### config.mk
export PLATFORM = asap7
export DESIGN_NAME = counter_ud_flat
export DESIGN_NICKNAME = d
export VERILOG_FILES = /design/src/rtl/counter_ud_if.sv /design/src/rtl/counter_ud.sv /design/src/flat_wrapper.sv
export SDC_FILE = /design/constraint.sdc
export NUM_CORES = 1
export LEC_CHECK = 0
export BUFFER_PORTS_ARGS = -buffer_cell BUFx4_ASAP7_75t_R
export CAP_MARGIN = 10
export CELL_PAD_IN_SITES_DETAIL_PLACEMENT = 0
export CELL_PAD_IN_SITES_GLOBAL_PLACEMENT = 1
export CORE_MARGIN = 1.5
export CORE_UTILIZATION = 26
export CORNER = BC
export DETAILED_ROUTE_END_ITERATION = 10
export GPL_TIMING_DRIVEN = 0
export PLACE_DENSITY = 0.69
export SLEW_MARGIN = 10
export SYNTH_ARGS = -nofsm -noshare
export SYNTH_HDL_FRONTEND = slang
export SYNTH_SLANG_ARGS = --single-unit
export TNS_END_PERCENT = 30
### constraint.sdc
# times in ps, capacitances in fF
create_clock -name clk -period 170 [get_ports clk]
set_input_delay 17 -clock clk [delete_from_list [all_inputs] [get_ports clk]]
set_output_delay 17 -clock clk [all_outputs]
set_load 3 [all_outputs]
### src/rtl/counter_ud_if.sv
`default_nettype none
// ============================================================================
//  Module      : cnt_if
//  Description : Bus bundle for the counter_ud up/down counter.
//                The master drives the controls (load_en, load, down).
//                The slave (the counter) returns count and rollover.
//                Clock and reset are not part of this bundle; they are
//                plain ports on the counter.
//  Signals     : load_en  - preload strobe
//                load     - preload value, WIDTH bits
//                down     - direction, 1 = decrement, 0 = increment
//                count    - registered counter value, WIDTH bits
//                rollover - registered one-cycle wrap-around pulse
//  Revision    : 1.0 - initial release
// ============================================================================
interface cnt_if #(
    parameter int WIDTH = 4
);
    logic             load_en;
    logic [WIDTH-1:0] load;
    logic             down;
    logic [WIDTH-1:0] count;
    logic             rollover;

    modport master (
        output load_en,
        output load,
        output down,
        input  count,
        input  rollover
    );

    modport slave (
        input  load_en,
        input  load,
        input  down,
        output count,
        output rollover
    );
endinterface : cnt_if
`default_nettype wire

### src/rtl/counter_ud.sv
`default_nettype none
// ============================================================================
//  Module      : counter_ud
//  Description : Loadable up/down binary counter with a registered
//                wrap-around (rollover) pulse. The counter advances one
//                step on every rising clock edge. It counts up or down,
//                as selected by 'down'. A synchronous load takes
//                priority over counting. The counter never idles: it
//                holds its value only when a load writes back the
//                current value.
//  Ports       : clk  - clock, rising-edge active
//                rstn - synchronous active-low reset
//                bus  - cnt_if slave modport
//                       in : load_en, load, down
//                       out: count, rollover
//  Parameters  : WIDTH - counter width in bits (>= 1). It must match the
//                        WIDTH of the connected cnt_if instance.
//  Revision    : 1.0 - initial release
// ============================================================================
module counter_ud #(
    parameter int WIDTH = 4
) (
    input  wire logic clk,
    input  wire logic rstn,
    cnt_if.slave      bus
);

    localparam logic [WIDTH-1:0] c_zero     = '0;
    localparam logic [WIDTH-1:0] c_one      = WIDTH'(1);
    localparam logic [WIDTH-1:0] c_all_ones = '1;

    logic [WIDTH-1:0] r_count;
    logic             r_rollover;

    logic [WIDTH-1:0] w_count_next;
    logic             w_wrap;

    // Next-state selection: a load wins over counting.
    // A wrap is flagged only when the counter itself crosses the
    // all-ones/zero boundary. A load of either boundary value is not a
    // wrap.
    always_comb begin
        w_count_next = r_count;
        w_wrap       = 1'b0;
        if (bus.load_en) begin
            w_count_next = bus.load;
        end else if (bus.down) begin
            w_count_next = r_count - c_one;
            w_wrap       = (r_count == c_zero);
        end else begin
            w_count_next = r_count + c_one;
            w_wrap       = (r_count == c_all_ones);
        end
    end

    always_ff @(posedge clk) begin
        if (!rstn) begin
            r_count    <= c_zero;
            r_rollover <= 1'b0;
        end else begin
            r_count    <= w_count_next;
            r_rollover <= w_wrap;
        end
    end

    // Both outputs come straight from flops. No input reaches an output
    // combinationally.
    assign bus.count    = r_count;
    assign bus.rollover = r_rollover;

endmodule : counter_ud
`default_nettype wire

### src/flat_wrapper.sv
// flat-port wrapper written by rule: the top's interface ports become plain ports
module counter_ud_flat 
#(
    parameter int WIDTH = 4
)
  (clk, rstn, bus_load_en, bus_load, bus_down, bus_count, bus_rollover);
  cnt_if #(.WIDTH(WIDTH)) bus_i ();
  input  wire logic clk;
  input  wire logic rstn;
  input wire logic [$bits(bus_i.load_en)-1:0] bus_load_en;
  input wire logic [$bits(bus_i.load)-1:0] bus_load;
  input wire logic [$bits(bus_i.down)-1:0] bus_down;
  output wire logic [$bits(bus_i.count)-1:0] bus_count;
  output wire logic [$bits(bus_i.rollover)-1:0] bus_rollover;
  assign bus_i.load_en = bus_load_en;
  assign bus_i.load = bus_load;
  assign bus_i.down = bus_down;
  assign bus_count = bus_i.count;
  assign bus_rollover = bus_i.rollover;
  counter_ud #(.WIDTH(WIDTH)) u_core (.clk(clk), .rstn(rstn), .bus(bus_i));
endmodule
### asap7_excerpts/config.mk
# From asap7/config.mk (excerpt)
# The design's config.mk overrides what is set with ?=.
export DONT_USE_CELLS          = *x1p*_ASAP7* *xp*_ASAP7*
export DONT_USE_CELLS          += SDF* ICG*
export IO_PLACER_H             ?= M4
export IO_PLACER_V             ?= M5
export MIN_ROUTING_LAYER       ?= M2
export MIN_CLK_ROUTING_LAYER   ?= M4
export MAX_ROUTING_LAYER       ?= M7
### asap7_excerpts/tech.lef
# From asap7/lef/asap7_tech_1x_201209.lef (excerpt)
LAYER M1
  TYPE ROUTING ;
  DIRECTION VERTICAL ;
  PITCH 0.036 ;
  WIDTH 0.018 ;
END M1
LAYER M2
  TYPE ROUTING ;
  DIRECTION HORIZONTAL ;
  WIDTH 0.018 ;
  PITCH 0.045 0.036 ;
END M2
LAYER M3
  TYPE ROUTING ;
  DIRECTION VERTICAL ;
  PITCH 0.036 ;
  WIDTH 0.018 ;
END M3
LAYER M4
  TYPE ROUTING ;
  DIRECTION HORIZONTAL ;
  PITCH 0.048 ;
  WIDTH 0.024 ;
END M4
LAYER M5
  TYPE ROUTING ;
  DIRECTION VERTICAL ;
  PITCH 0.048 ;
  WIDTH 0.024 ;
END M5
LAYER M6
  TYPE ROUTING ;
  DIRECTION HORIZONTAL ;
  PITCH 0.064 ;
  WIDTH 0.032 ;
END M6
LAYER M7
  TYPE ROUTING ;
  DIRECTION VERTICAL ;
  PITCH 0.064 ;
  WIDTH 0.032 ;
  TYPE ROUTING ;
  DIRECTION VERTICAL ;
END M7
# From asap7/lef/asap7sc7p5t_28_R_1x_220121a.lef (excerpt)
SITE asap7sc7p5t
  CLASS CORE ;
  SIZE 0.054 BY 0.270 ;
END asap7sc7p5t
### asap7_excerpts/setRC.tcl
# From asap7/setRC.tcl (excerpt)
# Resistance in kohm and capacitance in fF, per um of wire. Final timing uses extracted values instead.
set_layer_rc -layer M2 -resistance 4.62311E-02 -capacitance 1.84542E-01
set_layer_rc -layer M3 -resistance 3.63251E-02 -capacitance 1.53955E-01
set_layer_rc -layer M4 -resistance 2.03083E-02 -capacitance 1.89434E-01
set_layer_rc -layer M5 -resistance 1.93005E-02 -capacitance 1.71593E-01
set_layer_rc -layer M6 -resistance 1.18619E-02 -capacitance 1.76146E-01
set_layer_rc -layer M7 -resistance 1.25311E-02 -capacitance 1.47030E-01
set_wire_rc -signal -resistance 3.23151E-02 -capacitance 1.73323E-01
set_wire_rc -clock -resistance 5.13971E-02 -capacitance 1.44549E-01
### asap7_excerpts/cells.lib
/* An excerpt, not the whole library; the values are those that the flow read. It holds, for a
   selection of cell families, the type with the most instances after synthesis of the first run.
   Some cells of the worst setup path after layout of the first run are included. Delay tables are
   given for some arcs of that path, cut to the rows and columns near its slews and loads. Of an
   arc's conditions, only those that set its delay on the path are kept. Further tables are
   examples, with their first few index points only. All files have the units and conditions of the
   first. Other cells, attributes and tables are omitted. */
/* asap7/lib/NLDM/asap7sc7p5t_INVBUF_RVT_FF_nldm_220122.lib.gz */
library (asap7sc7p5t_INVBUF_RVT_FF_nldm_211120) {
  delay_model : table_lookup;
  capacitive_load_unit (1,ff);
  leakage_power_unit : "1pW";
  time_unit : "1ps";
  voltage_unit : "1V";
  nom_temperature : 0;
  nom_voltage : 0.77;
  operating_conditions (PVT_0P77V_0C) {
    process : 1;
    temperature : 0;
    voltage : 0.77;
  }
  cell (INVx1_ASAP7_75t_R) {
    area : 0.04374;
    leakage_power () {
      value : 32.6162;
    }
    pin (Y) {
      direction : output;
      function : "!A";
      max_capacitance : 46.08;
    }
    pin (A) {
      direction : input;
      capacitance : 0.683716;
      rise_capacitance : 0.683678;
      fall_capacitance : 0.683716;
    }
  }
}
/* asap7/lib/NLDM/asap7sc7p5t_OA_RVT_FF_nldm_211120.lib.gz */
library (asap7sc7p5t_OA_RVT_FF_nldm_211120) {
  cell (OA21x2_ASAP7_75t_R) {
    area : 0.10206;
    leakage_power () {
      value : 118.393;
    }
    pin (Y) {
      direction : output;
      function : "(A1 * B) + (A2 * B)";
      max_capacitance : 92.16;
    }
    pin (A1) {
      direction : input;
      capacitance : 0.618357;
      rise_capacitance : 0.61012;
      fall_capacitance : 0.618357;
    }
    pin (A2) {
      direction : input;
      capacitance : 0.64849;
      rise_capacitance : 0.64849;
      fall_capacitance : 0.648421;
    }
    pin (B) {
      direction : input;
      capacitance : 0.636321;
      rise_capacitance : 0.636321;
      fall_capacitance : 0.629252;
    }
  }
}
/* asap7/lib/NLDM/asap7sc7p5t_SIMPLE_RVT_FF_nldm_211120.lib.gz */
library (asap7sc7p5t_SIMPLE_RVT_FF_nldm_250407) {
  lu_table_template (delay_template_7x7) {
    variable_1 : input_net_transition;
    variable_2 : total_output_net_capacitance;
  }
  power_lut_template (power_template_7x7) {
    variable_1 : input_transition_time;
    variable_2 : total_output_net_capacitance;
  }
  cell (AND2x2_ASAP7_75t_R) {
    area : 0.08748;
    cell_leakage_power : 91.3895;
    leakage_power () {
      value : 91.3895;
    }
    pin (Y) {
      direction : output;
      function : "(A * B)";
      max_capacitance : 92.16;
      internal_power () {
        related_pin : "B";
        rise_power (power_template_7x7) {
          index_1 ("5, 10, 20");
          index_2 ("1.44, 2.88, 5.76");
          values ( \
            "0.577474, 0.596758, 0.615319", \
            "0.568742, 0.585598, 0.606037", \
            "0.557753, 0.568179, 0.590072" \
          );
        }
      }
    }
    pin (A) {
      direction : input;
      capacitance : 0.565527;
      rise_capacitance : 0.565527;
      fall_capacitance : 0.554236;
    }
    pin (B) {
      direction : input;
      capacitance : 0.577011;
      rise_capacitance : 0.576139;
      fall_capacitance : 0.577011;
    }
  }
  cell (FAx1_ASAP7_75t_R) {
    area : 0.20412;
    pin (CON) {
      direction : output;
      function : "(!A * !B) + (!A * !CI) + (!B * !CI)";
      max_capacitance : 46.08;
      timing () {
        related_pin : "A";
        timing_sense : negative_unate;
        timing_type : combinational;
        when : "(B * !CI)";
        cell_rise (delay_template_7x7) {
          index_1 ("40, 80");
          index_2 ("0.72, 1.44, 2.88");
          values ( \
            "21.6388, 25.9933, 33.9715", \
            "27.0701, 32.2789, 41.6533" \
          );
        }
      }
    }
    pin (SN) {
      direction : output;
      function : "(A * B * !CI) + (A * !B * CI) + (!A * B * CI) + (!A * !B * !CI)";
      max_capacitance : 46.08;
    }
    pin (A) {
      direction : input;
      capacitance : 2.04328;
      rise_capacitance : 2.04328;
      fall_capacitance : 2.0414;
    }
    pin (B) {
      direction : input;
      capacitance : 2.24198;
      rise_capacitance : 2.23871;
      fall_capacitance : 2.24198;
    }
    pin (CI) {
      direction : input;
      capacitance : 1.65129;
      rise_capacitance : 1.64904;
      fall_capacitance : 1.65129;
    }
  }
  cell (NAND2x1_ASAP7_75t_R) {
    area : 0.08748;
    pin (Y) {
      direction : output;
      function : "(!A) + (!B)";
      max_capacitance : 46.08;
      timing () {
        related_pin : "B";
        timing_sense : negative_unate;
        timing_type : combinational;
        cell_fall (delay_template_7x7) {
          index_1 ("5, 10, 20, 40");
          index_2 ("0.72, 1.44, 2.88");
          values ( \
            "5.07962, 6.60964, 9.56679", \
            "6.2146, 8.04685, 11.0664", \
            "7.52647, 9.95867, 13.8238", \
            "9.01385, 12.2779, 17.3905" \
          );
        }
      }
    }
    pin (A) {
      direction : input;
      capacitance : 1.07898;
      rise_capacitance : 1.07898;
      fall_capacitance : 1.04531;
    }
    pin (B) {
      direction : input;
      capacitance : 1.08055;
      rise_capacitance : 1.07894;
      fall_capacitance : 1.08055;
    }
  }
  cell (XNOR2x1_ASAP7_75t_R) {
    area : 0.17496;
    cell_leakage_power : 147.466;
    leakage_power () {
      value : 147.466;
    }
    pin (Y) {
      direction : output;
      function : "(A * B) + (!A * !B)";
      max_capacitance : 46.08;
      timing () {
        related_pin : "B";
        timing_sense : positive_unate;
        timing_type : combinational;
        when : "A";
        cell_rise (delay_template_7x7) {
          index_1 ("20, 40");
          index_2 ("0.72, 1.44, 2.88");
          values ( \
            "16.9695, 18.4264, 20.9045", \
            "19.5197, 21.0044, 23.5344" \
          );
        }
      }
    }
    pin (A) {
      direction : input;
      capacitance : 1.68122;
      rise_capacitance : 1.63658;
      fall_capacitance : 1.68122;
    }
    pin (B) {
      direction : input;
      capacitance : 1.69924;
      rise_capacitance : 1.68495;
      fall_capacitance : 1.69924;
    }
  }
}
/* asap7/lib/NLDM/asap7sc7p5t_SEQ_RVT_FF_nldm_220123.lib */
library (asap7sc7p5t_SEQ_RVT_FF_nldm_220123) {
  lu_table_template (delay_template_7x7) {
    variable_1 : input_net_transition;
    variable_2 : total_output_net_capacitance;
  }
  power_lut_template (passive_power_template_7x1) {
    variable_1 : input_transition_time;
  }
  cell (DFFHQNx1_ASAP7_75t_R) {
    area : 0.2916;
    leakage_power () {
      value : 150.698;
    }
    pin (QN) {
      direction : output;
      function : "IQN";
      max_capacitance : 46.08;
      timing () {
        related_pin : "CLK";
        timing_sense : non_unate;
        timing_type : rising_edge;
        cell_fall (delay_template_7x7) {
          index_1 ("5, 10");
          index_2 ("5.76, 11.52");
          values ( \
            "50.4255, 65.2031", \
            "51.954, 66.7169" \
          );
        }
      }
    }
    pin (CLK) {
      direction : input;
      capacitance : 0.52201;
      rise_capacitance : 0.517449;
      fall_capacitance : 0.52201;
      internal_power () {
        when : "(!D * !QN)";
        fall_power (passive_power_template_7x1) {
          index_1 ("5, 10");
          values ( \
            "0.729938, 0.724046" \
          );
        }
      }
    }
    pin (D) {
      direction : input;
      capacitance : 0.62135;
      rise_capacitance : 0.62135;
      fall_capacitance : 0.619256;
    }
    ff (IQN,IQNN) {
      clocked_on : "CLK";
      next_state : "!D";
    }
  }
}
-- Yosys cells after proc, flatten, opt, wreduce, memory -nomap -nowiden
Cells that the tools add are included.
- register bits after elaboration: 5
- latch bits: 0
- RAM bits: 0
- memory bits (read-only): 0
- input bits: 8
- output and inout bits: 5
- logic and storage cells: 11
- memories: 0
- add/sub/neg operators: 2
- $mul: 0
- div/mod/pow operators: 0
- $lt $le $gt $ge: 0
- equality and inequality tests: 1
- shifts and indexed selects: 0
- muxes and demuxes: 3
- bitwise logic cells: 1
- reductions and logical operators: 2
- operators by type and width (cell ; number):
    4-bit 2-to-1 mux ; 2
    4-bit by 1-bit adder with 4-bit output, second input constant ; 1
    4-bit == test, second input constant ; 1
    4-bit zero test ; 1
    4-bit by 1-bit subtractor with 4-bit output, second input constant ; 1
    2-bit OR reduction ; 1
    1-bit 2-to-1 mux ; 1
    1-bit NOT ; 1

-- Longest topological paths before layout
Gate-level depths: netlist of the first run.
- depth after elaboration: 3
- mapped depth: 6
- gate-level depth less buffers: 6

-- Worst setup path before layout of the first run
Ideal clock, no wire load.
- path type: register to register
- from: register u_core.r_count[1] (netlist: u_core.bus.count[1])
- to: register u_core.r_count[2] (netlist: u_core.bus.count[2])
- library setup time: 10.1 ps
- arrival time: 148.4 ps
- data required time: 159.9 ps
- slack: 11.5 ps
- stages on the path, launching flop included: 6
- buffers on the path: 0
- period minus slack after synthesis: 158.5 ps
- cells stage by stage: DFFHQNx1 FAx1 XOR2x1 XNOR2x1 NAND2x1 OA211x2
- word-level cells in the longest chain between the ends: 3
- elaborated cells between the ends (all ways): 4
- classes of those cells: add/sub (2); mux (2)
- RTL lines (what ; line ; source):
    start: declaration ; counter_ud.sv:32 ; logic [WIDTH-1:0] r_count;
    start signal: assignment ; counter_ud.sv:58 ; r_count <= c_zero;
    start signal: assignment ; counter_ud.sv:61 ; r_count <= w_count_next;
    4-bit by 1-bit adder with 4-bit output or 4-bit by 1-bit subtractor with 4-bit output (tied branches) ; counter_ud.sv:51, counter_ud.sv:48 ;
    4-bit 2-to-1 mux * ; counter_ud.sv:47 ; end else if (bus.down) begin
    4-bit 2-to-1 mux * ; counter_ud.sv:45 ; if (bus.load_en) begin
Mark *: on every way between the ends. The rest lies on a longest branch, timed or not.
A chain may end at the register's enable or synchronous reset.

-- Worst setup path in the final report of the first run
- from: register u_core.r_count[0] (netlist: u_core.bus.count[0])
- to: register u_core.r_count[2] (netlist: u_core.bus.count[2])
The elaborated chain is that of the path after synthesis.

-- Use of the excerpt's cells after synthesis of the first run
- instances and area (library cell ; number ; area of all instances (µm²)):
    DFFHQNx1 ; 5 ; 1.458
    INVx1 ; 5 ; 0.219
    AND2x2 ; 4 ; 0.350
    XNOR2x1 ; 2 ; 0.350
    OA21x2 ; 2 ; 0.204
    FAx1 ; 1 ; 0.204
    NAND2x1 ; 1 ; 0.087
    types not in the excerpt (10) ; 13 ; 1.298
    all cells ; 33 ; 4.170

-- Slew, load and delay along the final worst setup path of the first run
Loads are pin plus wire capacitance. Wire resistance can move a delay away from a plain table lookup.
- path type: register to register
- launch clock arrival: 25.8 ps
- arc by arc (library cell ; arc ; transitions ; wire delay to the input (ps) ; input slew (ps) ; load (fF) ; cell delay (ps)):
    DFFHQNx1 ; CLK->QN ; rise->fall ; 0.0 ; 8.5 ; 6.62 ; 53.5
    FAx1 ; A->CON ; fall->rise ; 0.6 ; 43.8 ; 1.72 ; 28.1
    XOR2x1 ; B->Y ; rise->rise ; 0.1 ; 38.9 ; 1.80 ; 22.3
    XNOR2x1 ; B->Y ; rise->rise ; 0.1 ; 21.1 ; 1.46 ; 18.5
    NAND2x1 ; B->Y ; rise->fall ; 0.3 ; 16.2 ; 0.52 ; 6.4
    OA211x2 ; C->Y ; fall->fall ; 0.0 ; 7.7 ; 0.83 ; 26.7
- arrival time: 182.6 ps
- data required time: 191.9 ps
- slack: 9.3 ps

==> metrics.txt, run 1 <==
root buf cell BUFx2; Post-Syn Area per Cell around 0.13 µm²; Arr. time, crit path approximately 180 ps; vias in the first global route roughly 320; Synth Instances 33; Critical Path RT 192 ps; Post-DRT Antenna Nets 0; Synth Warn # 1; # resized after CTS 0; Post-Layout Cell Count between 70 and 80; core footprint 14.9 µm²; DRC viols 0; Initial Utilization 0.280; worst reg2reg path depth 5; num rows 14; post-layout minimum cycle time between 150 and 200 ps; Clock Pin Slew Worst Setup and Hold Paths roughly 8.5 ps; Seq/Total Area, Yosys 0.350; max-slew violation count 0; Final Skew 0.901 ps; CTS tree built; placed cell count between 70 and 80; Final Setup Violations 0; CTS max path bufs 2; syn nets 42; die area 49.1 µm²; Yosys reg bits 5; Post-CTS Hold Buffers 0; Max Freq around 6.2 GHz; top post-synthesis cells by count DFFHQNx1, INVx1, AND2x2; total negative setup slack 0 ps; post-detailed-placement half-perimeter wirelength slightly above 70 µm; DR WL M3 a little under 30 µm; max_slew headroom 0.850; vias approximately 320; # nets final 59; area of the mapped netlist about 4.2 µm²; share of the synthesized area in the top cell type 0.350; Synth Flop Type DFFHQNx1; cell family with most CP delay flip-flops; first-pass GRT wire length 134 µm; RSZ-0062 raised after global routing no; Hold Slack around 9.9 ps; initial DRC count 28; all-layer global routing usage 0.0230; Layout area overhead 55.9%; chip width ~7 µm; crit end category flop; min-delay worst type in2reg; path length in cells of the critical path 5; pwr dens roughly 23000 mW/mm²; max_cap viols 0; Fin. Hold Viols 0; IO Pins 13; GRT overflow 0; Final period util 0.945; ys async rst share 0; Max rail drop VDD 2.52 mV; cell breakdown of the critical path FAx1, XOR2x1, XNOR2x1, NAND2x1, OA211x2; Detail Route M4 WL 13 µm; wire length on M2 31 µm; final WL 78 µm; routability cong. 0.471; top cells by area, synth DFFHQNx1, AND2x2, XNOR2x1; Worst-Skew Late Latency 26 ps; Crit-path slowest cell DFFHQNx1; outcome complete, no violations; fin util 0.436; Num CTS Buffers 3; share of post-route cells with drive strength above 1 0.531; Post-CTS Setup Bufs 0; actual slew at the worst max-slew pin between 40 and 50 ps; Setup Crit Path Kind reg2reg; TritonRoute pass-1 iters 2; WL/cell a little over 1 µm; CTS H-tree depth 1; largest net degree at the start of global routing 7; Pleak about 3.8 nW; Ant. Diodes 0; CP startpoint kind flop; number of vias per cell 4.10; port buffer count 12; clock sink total 5; CP max stage delay 53 ps; synth unique cells 17; cell taking the most area after synthesis DFFHQNx1; Die Y approximately 7 µm; WHS Path Cells 2; fillers 88; CP max FO 6; WP buf/inv 0
==> layout make-up <==
cell class / count / area [µm²] / area share
clock buffers: 4 / 0.292 / 0.0448
inverters: 7 / 0.365 / 0.0561
multi-input cells: 21 / 2.35 / 0.361
flip-flops and latches: 5 / 1.46 / 0.224
well taps: 28 / 0.816 / 0.126
repair buffers: 12 / 1.22 / 0.188
==> cells by family (layout without fill, tap and decap cells) <==
group	count (synthesis)	in the layout	synth area share
flops	5	5	0.350
fa+ha+maj	1	1	0.0490
compound gates	7	7	0.171
simple gates	10	10	0.217
xor+xnor	3	3	0.126
buf+inv	7	23	0.0874
==> cell usage in the layout, fill, tap and decap left out <==
cell type,count
AO32x1,1
INVx1,5
FAx1,1
OA21x2,2
XOR2x1,1
AO21x2,1
INVx2,1
BUFx4,12
NOR2x1,2
BUFx2,4
DFFHQNx1,5
AND2x2,4
AND4x1,2
NAND2x1,1
OA211x2,1
XNOR2x1,2
AND3x1,1
AO21x1,2
INVx4,1
==> sequential cells by signal, summed over array words and instances, names as in the netlist <==
register and cells:
u_core.bus.count 4, u_core.bus.rollover 1
==> stage by stage <==
| stage | worst slack [ps] | cell area, µm² | total power, mW |
|---|---|---|---|
| final | 9.28 | 6.50 | 0.149 |
| after floorplan | 11.5 | 4.17 | 0.0858 |
| after detailed placement | 5.37 | 6.21 | 0.102 |
| after CTS | 9.77 | 6.50 | 0.150 |
| after global placement | 8.09 | 6.21 | 0.101 |
| after global routing | 5.35 | 6.50 | 0.154 |
==> worst register-to-register path, delay by kind of cell (launching register included) <==
family	cells	stage delay [ps]
flip-flops	1	53
AO/OA/AOI/OAI	1	27
AND/OR/NAND/NOR	1	7
adder cells (fa/ha/maj)	1	29
XOR/XNOR	2	41
==> metal layers <==
layer  vias up  share of wire  GRT usage
M2         159           0.40     0.0449
M6           0              0          0
M5           0          0.038     0.0163
M7           -              0          0
M1         131              -          -
M4           8           0.17     0.0227
M3          18           0.37     0.0326
==> where the power goes <==
| part | internal (mW) | leakage [nW] | switching [mW] |
|---|---|---|---|
| Combinational | 0.0275 | 2.83 | 0.0174 |
| Clock | 0.0308 | 0.174 | 0.0175 |
| Sequential | 0.0492 | 0.802 | 0.00627 |
| Total | 0.108 | 3.80 | 0.0412 |
==> path summary, 6_finish.rpt <==
kind                               to  slack [ps]           startpoint
setup / recovery  u_core.bus.count[2]           9  u_core.bus.count[0]
hold / removal    u_core.bus.rollover          10                 rstn
setup reg to reg  u_core.bus.count[2]           9  u_core.bus.count[0]
hold reg to reg   u_core.bus.count[3]          53  u_core.bus.count[3]
Power figures use the tool's default switching activity.
==> inputs of run 2 (changes only) <==
CELL_PAD_IN_SITES_DETAIL_PLACEMENT = 1   (was 0)
HOLD_SLACK_MARGIN = 8.0   (was unset)
==> run 2 against run 1 <==
Against the previous run: sequential share of layout area is the same; combinational power hardly changed; routed wire length increased by 12%; non-clock buffer count stayed put; clock skew increased by 0.12 ps; global-route usage grew 0.39 points; power increased by 0.36%; largest cell class unchanged.
==> metrics.txt, run 2 (synthesized netlist as in run 1, its figures left out) <==
RSZ-0062 raised after global routing no; RR Endpoint u_core.bus.count[2]; Cell Area, Placed 6.21 µm² (unchanged); Ant. Diodes 0 (unchanged); sw frac 0.280 (+0.00263); post-layout minimum cycle time 160 ps (-0.456 ps); Fin. Hold Viols 0 (unchanged); vias in the first global route 368 (+16%); CP startpoint kind flop; number of vias per cell 4.17 (+1.6%); pwr dens 22900 mW/mm² (+0.36%); GRT overflow 0 (unchanged); outcome complete, no violations; power share of the sequential group 0.372 (about the same); Max Freq 6.24 GHz (+0.28%); actual slew at the worst max-slew pin 46.8 ps (-1.24 ps); first-pass GRT wire length 159 µm (+19%); Final Skew 1.02 ps (+0.118 ps); IO Pins 13 (unchanged); CP max FO 6 (unchanged); Post-CTS Hold Buffers 0 (unchanged); commonest cells after routing, fill and taps aside BUFx4, INVx1, DFFHQNx1; die area 49.1 µm² (unchanged); Layout area overhead 55.9% (unchanged); initial DRC count 0 (-100%); Pleak 3.80 nW (unchanged); clock sink total 5 (unchanged); Worst-Skew Late Latency 26 ps (about the same); max_cap viols 0 (unchanged); core footprint 14.9 µm² (unchanged); net switching power figure 0.0417 mW (+1.3%); post-detailed-placement half-perimeter wirelength 80.2 µm (+14%); routability cong. 0.471 (unchanged); largest net degree at the start of global routing 7 (unchanged); max_slew headroom 0.854 (+0.00389); Die Y 7.00 µm (unchanged); fillers 107 (+22%); vias 321 (+1.6%); clock power share 0.326 (+0.002); Num CTS Buffers 3 (unchanged); Critical Path RT 192 ps (about the same); post-route cell area 6.50 µm² (unchanged); # resized after CTS 0 (unchanged); Post-CTS Setup Bufs 0 (unchanged); total negative setup slack 0 ps (unchanged); Clock Pin Slew Worst Setup and Hold Paths 9 ps (about the same); worst reg2reg path depth 5 (unchanged); share of post-route cells with drive strength above 1 0.531 (unchanged); max reg flops 4 (unchanged); Comb pwr share 0.302 (about the same); crit end category flop; Final Setup Violations 0 (unchanged); root buf cell BUFx2; final WL 87 µm (+12%); Setup Crit Path Kind reg2reg; WHS Path Cells 2 (unchanged); Int Pwr 0.108 mW (about the same); chip width 7.00 µm (unchanged); Arr. time, crit path 182 ps (about the same); Final period util 0.943 (-0.00268); CTS max path bufs 2 (unchanged); WL/cell 1.13 µm (+12%); Initial Utilization 0.280 (unchanged); DRC viols 0 (unchanged); register-to-register setup slack 10 ps (about the same); most common cell after layout, fill and taps aside BUFx4; Post-DRT Antenna Nets 0 (unchanged); Worst Hold Path EP u_core.bus.rollover; num rows 14 (unchanged); r2r startpoint u_core.bus.count[0]; CTS tree built; port buffer count 12 (unchanged); Max rail drop VDD 2.64 mV (+5.0%); min-delay worst type in2reg; TritonRoute pass-1 iters 1 (-1); max-slew violation count 0 (unchanged); all-layer global routing usage 0.0269 (+0.00393); CTS H-tree depth 1 (unchanged); # nets final 59 (unchanged); Hold Crit Start rstn
[run 2: cell counts in the layout (fill, tap and decap cells not counted)]
No cell type changed its count.
[run 2: worst max-delay path by stage]
stage / startpoint / endpoint / slack, ps / cells after the start
floorplan: u_core.bus.count[1] / u_core.bus.count[2] / 11 / 5
global placement: u_core.bus.count[0] / u_core.bus.count[2] / 8 / 5
detailed placement: u_core.bus.count[0] / u_core.bus.count[2] / 5 / 5
CTS: u_core.bus.count[0] / u_core.bus.count[2] / 9 / 5
global route: u_core.bus.count[0] / u_core.bus.count[2] / 5 / 5
finish: u_core.bus.count[0] / u_core.bus.count[2] / 10 / 5
[run 2: metal layers]
layer / part of all wire / vias up / track usage / wire, µm
M3: 0.44 / 18 / 0.0460 / 38
M4: 0.14 / 4 / 0.0269 / 12
M7: 0 / - / 0 / 0
M6: 0 / 0 / 0 / 0
M2: 0.39 / 169 / 0.0478 / 34
M1: - / 130 / - / -
M5: 0.023 / 0 / 0.0137 / 2
[run 2: area by class of cell]
type | instances | area, µm² | share of cell area
repair buffers | 12 | 1.22 | 0.188
multi-input cells | 21 | 2.35 | 0.361
inverters | 7 | 0.365 | 0.0561
well taps | 28 | 0.816 | 0.126
flip-flops and latches | 5 | 1.46 | 0.224
clock buffers | 4 | 0.292 | 0.0448
[run 2: stage by stage]
stage	utilization	hold WS, ps	power (mW)	instances	setup WS [ps]
after floorplan	-	17.0	0.0858	33	11.5
after global placement	0.417	37.6	0.101	73	8.09
after detailed placement	0.417	38.7	0.102	73	5.50
after CTS	0.436	10.2	0.150	77	8.94
after global routing	0.436	9.80	0.155	77	5.18
final	0.436	10.1	0.149	77	9.74
[run 2: power groups by stage]
| stage | Clock [mW] | Sequential, mW | Combinational (mW) |
|---|---|---|---|
| floorplan | 0 | 0.0559 | 0.0299 |
| CTS | 0.0492 | 0.0555 | 0.0457 |
| finish | 0.0487 | 0.0555 | 0.0451 |
| global route | 0.0519 | 0.0558 | 0.0475 |
| detailed placement | 0 | 0.0565 | 0.0455 |
| global placement | 0 | 0.0563 | 0.0447 |
[run 2: worst max-delay path: stages, from the launching register on]
cell	delay, ps
DFFHQNx1	53
FAx1	28
XOR2x1	23
XNOR2x1	18
NAND2x1	6
OA211x2	27
==> inputs of run 3 (changes only) <==
CORE_AREA = 1.5 1.5 5.6 5.8   (was unset)
CORE_MARGIN = unset   (was 1.5)
CORE_UTILIZATION = unset   (was 26)
DIE_AREA = 0 0 7.1 7.3   (was unset)
PLACE_DENSITY = 0.68   (was 0.69)
TNS_END_PERCENT = 20   (was 30)
==> run 3 against run 2 <==
Against the previous run: critical path depth stayed put; critical path type unchanged; global-route usage down 0.56 points; highest routed layer unchanged; clock skew is 0.14 ps lower; core utilization is 3.6 points lower; first-iteration DRC count increased by 5; largest cell class unchanged.
==> metrics.txt, run 3 (synthesized netlist as in run 1, its figures left out) <==
WHS Path Cells 2 (unchanged); Die Y 7.30 µm (+4.2%); Reg area 1.46 µm² (unchanged); actual slew at the worst max-slew pin 45.8 ps (-0.940 ps); core footprint 16.4 µm² (+10%); number of vias per cell 3.78 (-9.2%); min-delay worst type in2reg; outcome complete, no violations; Pleak 3.80 nW (unchanged); num rows 15 (+1); TritonRoute pass-1 iters 2 (+1); # nets final 59 (unchanged); Critical Path RT 192 ps (about the same); crit end category flop; initial DRC count 5 (+5); CP max FO 6 (unchanged); sw frac 0.277 (-0.00224); die area 51.8 µm² (+5.7%); register-to-register setup slack 12 ps (+3 ps); area of the multi-input gates 2.35 µm² (unchanged); clock power share 0.327 (about the same); power share of the sequential group 0.372 (about the same); root buf cell BUFx2; post-detailed-placement half-perimeter wirelength 71.7 µm (-11%); commonest cells after routing, fill and taps aside BUFx4, INVx1, DFFHQNx1; Num CTS Buffers 3 (unchanged); Worst Hold Path EP u_core.bus.rollover; routability cong. 0.457 (-2.9%); Initial Utilization 0.254 (-0.0256); Post-CTS Hold Buffers 0 (unchanged); Post-DRT Antenna Nets 0 (unchanged); max_slew headroom 0.857 (+0.00294); Final period util 0.928 (-0.0150); Layout area overhead 57.3%; RSZ-0062 raised after global routing no; Comb pwr share 0.301 (about the same); Setup Crit Path Kind reg2reg; Final Skew 0.875 ps (-0.143 ps); max reg flops 4 (unchanged); CTS tree built; clock sink total 5 (unchanged); all-layer global routing usage 0.0214 (-0.00557); pwr dens 22700 mW/mm² (-1.2%); vias in the first global route 317 (-14%); chip width 7.10 µm (+1.4%); Arr. time, crit path 180 ps (-2 ps); Fin. Hold Viols 0 (unchanged); Ant. Diodes 0 (unchanged); final WL 79 µm (-9.2%); Clock Pin Slew Worst Setup and Hold Paths 9 ps (about the same); share of post-route cells with drive strength above 1 0.531 (unchanged); CP startpoint kind flop; # resized after CTS 0 (unchanged); Hold Crit Start rstn; DRC viols 0 (unchanged); fillers 113 (+5.6%); most common cell after layout, fill and taps aside BUFx4; IO Pins 13 (unchanged); Overall Power 0.149 mW (-0.32%); Max Freq 6.34 GHz (+1.6%); net switching power figure 0.0412 mW (-1.1%); Post-CTS Setup Bufs 0 (unchanged); Max rail drop VDD 3.20 mV (+21%); worst reg2reg path depth 5 (unchanged); Crit. Startpoint u_core.bus.count[0]; CTS H-tree depth 1 (unchanged); Worst-Skew Late Latency 26 ps (about the same); WL/cell 1.00 µm (-11%); port buffer count 12 (unchanged); max-slew violation count 0 (unchanged); post-layout minimum cycle time 158 ps (-2.55 ps); GRT overflow 0 (unchanged); max_cap viols 0 (unchanged); Int Pwr 0.108 mW (about the same); RR Endpoint u_core.bus.count[2]; CTS max path bufs 2 (unchanged); total negative setup slack 0 ps (unchanged); vias 299 (-6.9%); Final Setup Violations 0 (unchanged); r2r startpoint u_core.bus.count[0]; largest net degree at the start of global routing 7 (unchanged); first-pass GRT wire length 134 µm (-16%)
run 3: final cells by class:
type | instances | share of cell area
Tap cell | 30 | 0.133
Timing Repair Buffer | 12 | 0.187
Inverter | 7 | 0.0556
Clock buffer | 4 | 0.0444
Multi-Input combinational cell | 21 | 0.358
Sequential cell | 5 | 0.222
run 3: how the worst max path moves through the flow:
stage | endpoint | slack [ps] | cells past startpoint
2_1_floorplan | u_core.bus.count[2] | 11 | 5
3_3_place_gp | u_core.bus.count[2] | 7 | 5
3_5_place_dp | u_core.bus.count[2] | 8 | 5
4_1_cts | u_core.bus.count[2] | 12 | 5
5_1_grt | u_core.bus.count[2] | 8 | 5
6_report | u_core.bus.count[2] | 12 | 5
run 3: metal layers:
metal  vias to the layer above  track usage  wire length [µm]
M5                           0       0.0229                 4
M3                          15       0.0315                32
M1                         130            -                 -
M6                           0            0                 0
M2                         150       0.0441                33
M7                           -            0                 0
M4                           4      0.00892                 8
run 3: stage by stage:
stage	hold slack [ps]	util	cell area, µm²	setup WS, ps	cells
floorplan	17.0	-	4.17	11.5	33
global placement	38.0	0.382	6.27	7.43	75
detailed placement	38.0	0.382	6.27	7.68	75
CTS	9.65	0.400	6.56	11.7	79
global route	10.2	0.400	6.56	8.02	79
finish	9.87	0.400	6.56	12.3	79
run 3: worst max-delay path: stages, from the launching register on:
cell	delay (ps)
DFFHQNx1	53
FAx1	28
XOR2x1	22
XNOR2x1	18
NAND2x1	6
OA211x2	26
run 3: power groups by stage:
stage / registers, mW / logic (mW) / clock network (mW)
after detailed placement: 0.0565 / 0.0452 / 0
after global placement: 0.0565 / 0.0450 / 0
after CTS: 0.0555 / 0.0453 / 0.0495
after global routing: 0.0559 / 0.0467 / 0.0507
after floorplan: 0.0559 / 0.0299 / 0
final: 0.0554 / 0.0447 / 0.0486
